--- src/rtl/sync_fifo.sv ---
// Single-clock FWFT stream FIFO: sync-read RAM, one prefetch stage (RAM read register)
// and a resettable output register, with occupancy flags and a sticky overflow flag.

module fifo_mem #(
    parameter int DataWidth = 8,
    parameter int Depth     = 16,
    parameter int AddrWidth = $clog2(Depth)
) (
    input  logic                 i_clk,
    input  logic                 i_we,
    input  logic [AddrWidth-1:0] i_waddr,
    input  logic [DataWidth-1:0] i_wdata,
    input  logic                 i_re,
    input  logic [AddrWidth-1:0] i_raddr,
    output logic [DataWidth-1:0] o_rdata
);
    logic [DataWidth-1:0] mem_q [Depth];
    logic [DataWidth-1:0] rdata_q;

    // NOTE: storage has no reset; valid tracking outside the RAM keeps stale words hidden.
    always_ff @(posedge i_clk) begin
        if (i_we) mem_q[i_waddr] <= i_wdata;
        // Write-first: reading the slot being written returns the new word.
        if (i_re) rdata_q <= (i_we && (i_waddr == i_raddr)) ? i_wdata : mem_q[i_raddr];
    end

    assign o_rdata = rdata_q;
endmodule

module sync_fifo #(
    parameter int   DataWidth        = 8,
    parameter int   Depth            = 16,
    parameter int   AlmostFullLevel  = Depth - 2,
    parameter int   AlmostEmptyLevel = 2,
    localparam int  CountWidth       = $clog2(Depth + 1)
) (
    input  logic                  i_clk,
    input  logic                  i_rst,
    input  logic                  i_flush,
    input  logic                  i_wr_valid,
    output logic                  o_wr_ready,
    input  logic [DataWidth-1:0]  i_wr_data,
    output logic                  o_rd_valid,
    input  logic                  i_rd_ready,
    output logic [DataWidth-1:0]  o_rd_data,
    output logic [CountWidth-1:0] o_count,
    output logic                  o_empty,
    output logic                  o_full,
    output logic                  o_almost_empty,
    output logic                  o_almost_full,
    output logic                  o_overflow
);
    localparam int AddrWidth = $clog2(Depth);
    localparam int PtrWidth  = AddrWidth + 1;

    logic [PtrWidth-1:0]   wr_ptr_q, wr_ptr_d, rd_ptr_q, rd_ptr_d;
    logic [CountWidth-1:0] count_q, count_d;
    logic                  pre_valid_q, pre_valid_d;
    logic                  rd_valid_q, rd_valid_d;
    logic [DataWidth-1:0]  rd_data_q, rd_data_d;
    logic                  overflow_q, overflow_d;
    logic [DataWidth-1:0]  ram_rdata;

    logic full, traffic_en, wr_accept, pop, load_out, ram_rd;

    assign full       = (count_q == CountWidth'(Depth));
    assign traffic_en = !i_rst && !i_flush;
    assign wr_accept  = traffic_en && i_wr_valid && !full;
    assign pop        = traffic_en && rd_valid_q && i_rd_ready;
    assign load_out   = traffic_en && pre_valid_q && (!rd_valid_q || pop);
    // Refill the prefetch stage when it frees up and RAM holds (or is receiving) a word.
    assign ram_rd     = traffic_en && (!pre_valid_q || load_out)
                        && ((wr_ptr_q != rd_ptr_q) || wr_accept);

    fifo_mem #(
        .DataWidth (DataWidth),
        .Depth     (Depth)
    ) u_mem (
        .i_clk   (i_clk),
        .i_we    (wr_accept),
        .i_waddr (wr_ptr_q[AddrWidth-1:0]),
        .i_wdata (i_wr_data),
        .i_re    (ram_rd),
        .i_raddr (rd_ptr_q[AddrWidth-1:0]),
        .o_rdata (ram_rdata)
    );

    // NOTE: every next-state signal gets a default first, so no latch can be inferred.
    always_comb begin
        wr_ptr_d    = wr_ptr_q;
        rd_ptr_d    = rd_ptr_q;
        count_d     = count_q;
        pre_valid_d = pre_valid_q;
        rd_valid_d  = rd_valid_q;
        rd_data_d   = rd_data_q;
        overflow_d  = overflow_q;

        if (i_flush) begin
            wr_ptr_d    = '0;
            rd_ptr_d    = '0;
            count_d     = '0;
            pre_valid_d = 1'b0;
            rd_valid_d  = 1'b0;
            overflow_d  = 1'b0;
        end else begin
            if (i_wr_valid && full) overflow_d = 1'b1;
            if (wr_accept) wr_ptr_d = wr_ptr_q + PtrWidth'(1);
            if (ram_rd) rd_ptr_d = rd_ptr_q + PtrWidth'(1);

            if (load_out) begin
                rd_valid_d = 1'b1;
                rd_data_d  = ram_rdata;
            end else if (pop) begin
                rd_valid_d = 1'b0;
            end

            if (ram_rd) pre_valid_d = 1'b1;
            else if (load_out) pre_valid_d = 1'b0;

            case ({wr_accept, pop})
                2'b10:   count_d = count_q + CountWidth'(1);
                2'b01:   count_d = count_q - CountWidth'(1);
                default: count_d = count_q;
            endcase
        end
    end

    always_ff @(posedge i_clk) begin
        if (i_rst) begin
            wr_ptr_q    <= '0;
            rd_ptr_q    <= '0;
            count_q     <= '0;
            pre_valid_q <= 1'b0;
            rd_valid_q  <= 1'b0;
            rd_data_q   <= '0;
            overflow_q  <= 1'b0;
        end else begin
            wr_ptr_q    <= wr_ptr_d;
            rd_ptr_q    <= rd_ptr_d;
            count_q     <= count_d;
            pre_valid_q <= pre_valid_d;
            rd_valid_q  <= rd_valid_d;
            rd_data_q   <= rd_data_d;
            overflow_q  <= overflow_d;
        end
    end

    assign o_wr_ready     = !full;
    assign o_rd_valid     = rd_valid_q;
    assign o_rd_data      = rd_data_q;
    assign o_count        = count_q;
    assign o_empty        = (count_q == '0);
    assign o_full         = full;
    assign o_almost_full  = (count_q >= CountWidth'(AlmostFullLevel));
    assign o_almost_empty = (count_q <= CountWidth'(AlmostEmptyLevel));
    assign o_overflow     = overflow_q;
endmodule

--- config.mk ---
export PLATFORM = ihp-sg13g2
export DESIGN_NAME = sync_fifo
export DESIGN_NICKNAME = d
export VERILOG_FILES = /design/src/rtl/sync_fifo.sv
export SDC_FILE = /design/constraint.sdc
export NUM_CORES = 1
export LEC_CHECK = 0
export ABC_AREA = 1
export BUFFER_PORTS_ARGS = -buffer_cell sg13g2_buf_2
export CORE_ASPECT_RATIO = 1.5
export CORE_MARGIN = 25
export CORE_UTILIZATION = 31
export DETAILED_ROUTE_END_ITERATION = 7
export HOLD_SLACK_MARGIN = 0.1
export SETUP_SLACK_MARGIN = 0.3
export SYNTH_ARGS = -nofsm -noshare
export SYNTH_HDL_FRONTEND = slang
export SYNTH_HIERARCHICAL = 1
export SYNTH_SLANG_ARGS = --single-unit
--- constraint.sdc ---
create_clock -name i_clk -period 2.54 [get_ports i_clk]
set_input_delay 0.127 -clock i_clk [delete_from_list [all_inputs] [get_ports i_clk]]
set_output_delay 0.127 -clock i_clk [all_outputs]
set_load 0.02 [all_outputs]
==> flow_summary.yaml, run 1 <==
die:
  die_area_mm2: 0.0739
  coreArea_mm2: 0.0482
  design.portCount: 33
  start_util_pct: 31.4
  fp.dieH_um: 321
  die_w_um: 230
  taps: 0
  rows: 71
run:
  max_cap_violations: 0
sta:
  skew_ns: 0.00933
  hold-worst-slack_ns: 0.138
  setup_viol: 0
  rsz0062_at_grt: "false"
  maxSlewHeadroom_pct: 89.1
  hold_viol: 0
  finalSetupTns_ns: 0
  min_period_ns: 1.73
  fmax_mhz: 578
  post-route-period-util_pct: 68.2
  drv_fanout: 1
  tightest_slew_ns: 0.273
  maxSlewViolCount: 0
critical_path:
  critPathCaptureType: "register"
  required_ns: 2.77
  arrival_ns: 1.96
  crit_path_start_kind: "register"
  max_stage_delay_ns: 0.23
  rr_worst_depth: 10
  crit_family: "simple AND/OR/NAND/NOR gates"
  crit_slowest_cell: "dfrbpq_1"
  r2r-end: "u_mem/mem_q[9][5]"
  path_cells: "nor2_2 > nand3_1 > nand2_2 > nor2_1 > inv_1 > nor3_2 > nand2_2 > buf_1 > buf_1 > o21ai_1"
  path_buf_inv: 3
  critPathKind: "register to register"
  r2r-start: "o_count[0]"
  crit_fanout: 8
  rrSetupSlack_ns: 0.81
  cp.depth: 10
finish:
  regArea_mm2: 0.00794
  fin_area_mm2: 0.0181
  nFillCells: 3122
  area_delta_synth_final_pct: 19.6
  drive_above_1_share_pct: 10.6
  final_util_pct: 37.6
  multi_input_area_mm2: 0.00597
  antenna_cells: 0
  fin_nets: 1273
placed_design:
  numPortBuffers: 32
  post-dp-hpwl_um: 21900
  place_congestion: 0.486
  placed_area_mm2: 0.0164
hold_path:
  min_from: "i_flush"
  min_path_cells: 4
  hold_end: "o_rd_valid"
  hp-class: "input pin to register"
power_and_ir_drop:
  p_leak_uw: 1.95
  vdd_drop_max_mv: 6.10
  power_density_mw_per_mm2: 363
  power_uw: 6580
clock_network:
  h-tree-depth: 5
  cts_tree: "built"
  path_clk_slew_ns: 0.03
  clk_latency_ns: 0.37
  numCtsBuffers: 49
  clkSinkCount: 162
  clockRootBuffer: "buf_8"
  clock_path_buffers: 3
yosys:
  synth_area_mm2: 0.0151
  synth.distinct_cells: 30
  synth_seq_cells: 162
  syn_avg_cell_area_um2: 15.5
  yosysWarnings: 4
  synth_area_leaders: "dfrbpq_1 (52%), nand2_1 (10%), o21ai_1 (8.0%)"
  synth_top_area_share_pct: 52.4
  yosys.area.top_type: "dfrbpq_1"
  ys_seq_area_share_pct: 52.4
  netlist_instances: 976
routing:
  drt_pass1_iterations: 5
  route.vias.total: 6955
  avgViaCountPerCell: 5.52
  drt_iter0_drc: 378
  wl_per_cell_um: 22.5
  drc: 0
  ant_nets: 0
  wirelength_um: 28300
status:
  violations: "max-fanout violations"
  status: "finished with violations"
grt:
  antenna_found_initial: 0
  grt_max_degree: 17
  grt_pass1_vias: 6869
  overflow: 0
  grt_pass1_wl_um: 44800
  track_usage_pct: 5.24
-- cell type report --
cell class,instances,area share (%)
Clock buffer,49,8.31
Clock inverter,2,0.0602
Inverter,67,2.18
Multi-Input combinational cell,687,33.0
Sequential cell,162,43.9
Tie cell,162,6.50
Timing Repair Buffer,131,6.13
-- how the worst max path moves through the flow --
stage | slack, ns | endpoint | startpoint
2_1_floorplan | 1.05 | u_mem/o_rdata[5] | o_count[0]
3_3_place_gp | 0.86 | u_mem/o_rdata[3] | rd_ptr_q[2]
3_5_place_dp | 0.79 | u_mem/mem_q[9][5] | o_count[0]
4_1_cts | 0.78 | u_mem/mem_q[9][5] | o_count[0]
5_1_grt | 0.53 | u_mem/mem_q[9][5] | o_count[0]
6_report | 0.81 | u_mem/mem_q[9][5] | o_count[0]
-- power breakdown --
| part | switching [uW] | internal (uW) |
|---|---|---|
| clock network | 845 | 1870 |
| logic | 168 | 95.1 |
| registers | 42.5 | 3560 |
-- cells by family after synthesis --
logic type | after synthesis | share of synthesized area, %
AND/OR/NAND/NOR | 495 | 27.4
XOR/XNOR | 11 | 1.06
buffers and inverters | 125 | 8.02
flip-flops | 162 | 52.4
AO/OA/AOI/OAI | 181 | 11.0
other | 2 | 0.0959
-- worst register-to-register path, stage delays in order (launching register included) --
cell      delay, ns
dfrbpq_1       0.23
nor2_2         0.08
nand3_1        0.08
nand2_2        0.10
nor2_1         0.17
inv_1          0.13
nor3_2         0.23
nand2_2        0.13
buf_1          0.15
buf_1          0.16
o21ai_1        0.12
-- what timing repair did --
item / in CTS / in global routing
resized for setup: 0 / 0
hold buffers: 11 / 0
setup buffers: 0 / 0
hold endpoints to repair: 34 / 0
-- cell usage after synthesis --
cell type,n
a21oi_1,44
a21oi_2,4
and3_1,1
buf_1,11
buf_2,16
buf_4,15
buf_8,16
dfrbpq_1,162
inv_1,61
inv_2,3
inv_4,2
inv_8,1
nand2_1,214
nand2_2,29
nand2b_1,67
nand2b_2,1
nand3_1,112
nand3b_1,4
nand4_1,1
nor2_1,43
nor2_2,8
nor2b_1,5
nor2b_2,1
nor3_1,5
nor3_2,3
nor4_1,1
o21ai_1,133
tiehi,2
xnor2_1,6
xor2_1,5
-- cell usage in the layout, fill, tap and decap left out --
| master | n |
|---|---|
| buf_2 | 32 |
| nand2_2 | 29 |
| a21oi_1 | 44 |
| dfrbpq_1 | 162 |
| tiehi | 162 |
| inv_1 | 63 |
| a21oi_2 | 4 |
| nand2_1 | 214 |
| nor4_1 | 1 |
| nand2b_1 | 67 |
| buf_16 | 16 |
| nand3_1 | 112 |
| nor2_1 | 43 |
| nor2_2 | 8 |
| xnor2_1 | 6 |
| dlygate4sd3_1 | 11 |
| nor3_2 | 3 |
| inv_8 | 1 |
| nor2b_1 | 5 |
| xor2_1 | 5 |
| nor2b_2 | 1 |
| inv_4 | 2 |
| inv_2 | 3 |
| and3_1 | 1 |
| nand4_1 | 1 |
| buf_1 | 88 |
| buf_8 | 33 |
| nand2b_2 | 1 |
| o21ai_1 | 133 |
| nand3b_1 | 4 |
| nor3_1 | 5 |
-- through the flow --
step / setup WS [ns] / instances
after floorplan: 1.05 / 1136
after global placement: 0.857 / 1198
after detailed placement: 0.793 / 1198
after CTS: 0.778 / 1260
after global routing: 0.527 / 1260
final: 0.809 / 1260
-- layer usage --
layer	vias up	GRT usage [%]	part of all wire, %	wire [um]
Metal5	-	0	0	0
Metal4	2	0.147	3.9	1100
Metal3	139	7.13	38	10800
Metal2	3109	14.4	58	16500
Metal1	3705	-	-	-
-- state kept, by name (all words and copies together), names as in the netlist, 5 cells and up --
name / count
u_mem/o_rdata: 8
wr_ptr_q: 5
o_count: 5
o_rd_data: 8
rd_ptr_q: 5
u_mem/mem_q: 128
Power figures use the tool's default switching activity.
==> inputs of run 2 (changes only) <==
==> constraint.sdc (replaced) <==
create_clock -name i_clk -period 1.7 [get_ports i_clk]
set_input_delay 0.085 -clock i_clk [delete_from_list [all_inputs] [get_ports i_clk]]
set_output_delay 0.085 -clock i_clk [all_outputs]
set_load 0.02 [all_outputs]
==> flow_summary.yaml, run 2 (synthesis results as in run 1) <==
finish:
  multi_input_area_mm2: 0.00598
  fin_nets: 1320
  largest-register: "u_mem/mem_q"
  final_util_pct: 38.8
  fin_area_mm2: 0.0187
  antenna_cells: 0
  largest_reg_flops: 128
  area_delta_synth_final_pct: 23.6
  regArea_mm2: 0.00795
  drive_above_1_share_pct: 14.0
  nFillCells: 3009
  layout_common_cells: "nand2_1 (214), tiehi (162), dfrbpq_1 (157)"
  layout_commonest_cell: "nand2_1"
routing:
  drt-metal2-wl_um: 16400
  avgViaCountPerCell: 5.49
  wl_metal3_um: 11400
  drt_pass1_iterations: 4
  drc: 0
  drt_iter0_drc: 376
  wl_per_cell_um: 22.4
  route.vias.total: 7182
  routed-wl-metal4_um: 1470
  ant_nets: 0
  wirelength_um: 29300
grt:
  grt_pass1_vias: 7132
  overflow: 0
  track_usage_pct: 5.40
  grt_max_degree: 17
  grt_pass1_wl_um: 45700
  antenna_found_initial: 0
sta:
  finalSetupTns_ns: 0
  drv_fanout: 1
  finalWorstSetupSlack_ns: 0.352
  post-route-period-util_pct: 79.3
  maxSlewHeadroom_pct: 85.8
  rsz0062_at_grt: "true"
  hold_viol: 0
  maxSlewViolCount: 0
  skew_ns: 0.00952
  tightest_slew_ns: 0.356
  min_period_ns: 1.35
  fmax_mhz: 742
  setup_viol: 0
clock_network:
  path_clk_slew_ns: 0.02
  h-tree-depth: 5
  clock_path_buffers: 3
  clk_latency_ns: 0.38
  cts_tree: "built"
  clockRootBuffer: "buf_8"
  clkSinkCount: 162
  numCtsBuffers: 49
die:
  die_w_um: 230
  die_area_mm2: 0.0739
  taps: 0
  start_util_pct: 31.4
  fp.dieH_um: 321
  design.portCount: 33
  rows: 71
  coreArea_mm2: 0.0482
critical_path:
  r2r-start: "rd_ptr_q[1]"
  crit_path_start_kind: "register"
  required_ns: 1.96
  critPathLaunch: "rd_ptr_q[1]"
  arrival_ns: 1.61
  critPathKind: "register to register"
  critPathCaptureType: "register"
  crit_fanout: 8
placed_design:
  placed_area_mm2: 0.0166
  place_congestion: 0.471
  post-dp-hpwl_um: 21900
  numPortBuffers: 32
  pre_cts_slack_ns: 0.0998
hold_path:
  min_from: "i_wr_data[6]"
  hp-class: "input pin to register"
status:
  violations: "max-fanout violations"
  status: "finished with violations"
run:
  max_cap_violations: 0
power_and_ir_drop:
  vdd_drop_max_mv: 21.0
  p_leak_uw: 1.95
  power_density_mw_per_mm2: 526
[run 2: cell types whose count changed in the layout (fill, tap and decap cells not counted), moves of 5 or more]
cell and change:
buf_2 +25, buf_1 +8, buf_8 +7, dfrbpq_1 -5
dfrbpq_2 +5, buf_4 +5
[run 2: layout make-up]
| cell class | instances | area share, % |
|---|---|---|
| clock buffers | 50 | 8.08 |
| clock inverters | 2 | 0.0582 |
| flip-flops and latches | 162 | 42.5 |
| repair buffers | 178 | 8.95 |
| inverters | 67 | 2.14 |
| tie cells | 162 | 6.29 |
| multi-input cells | 687 | 32.0 |
[run 2: timing repair]
action	CTS	global route
resized for setup	9	28
hold buffers	14	0
pin swaps	5	9
endpoints found under the hold margin	38	0
setup buffers	5	19
endpoints found under the setup margin	124	121
[run 2: path summary, 6_finish.rpt]
kind	slack (ns)	cells after the start	endpoint
worst max-delay path	0.35	8	u_mem/o_rdata[6]
worst min register to register	0.28	2	o_rd_data[3]
worst max register to register	0.35	8	u_mem/o_rdata[6]
worst min-delay path	0.27	4	u_mem/mem_q[10][6]
[run 2: critical path, stage by stage (launching register included)]
cell	delay, ns
dfrbpq_1	0.28
inv_2	0.15
buf_1	0.16
buf_1	0.18
nand3_1	0.13
nand3_1	0.08
nand3_1	0.16
nand2_2	0.06
nand2_2	0.04
[run 2: metrics by stage]
stage | std cells | total power [uW] | hold slack, ns
floorplan | 1136 | 5660 | 0.184
global placement | 1218 | 5780 | 0.265
detailed placement | 1218 | 5780 | 0.272
CTS | 1289 | 9870 | 0.248
global route | 1308 | 10100 | 0.233
finish | 1308 | 9830 | 0.269
[run 2: power by group]
group	internal, uW	total, uW	switching (uW)
clock network	2800	4050	1250
logic	157	416	258
registers	5320	5360	47.8
total	8270	9830	1550
[run 2: layer usage]
| layer | track usage [%] | vias to the layer above | share of wire, % |
|---|---|---|---|
| Metal5 | 0 | - | 0.0034 |
| Metal3 | 7.77 | 135 | 39 |
| Metal1 | - | 3819 | - |
| Metal2 | 13.9 | 3226 | 56 |
| Metal4 | 0.551 | 2 | 5.0 |
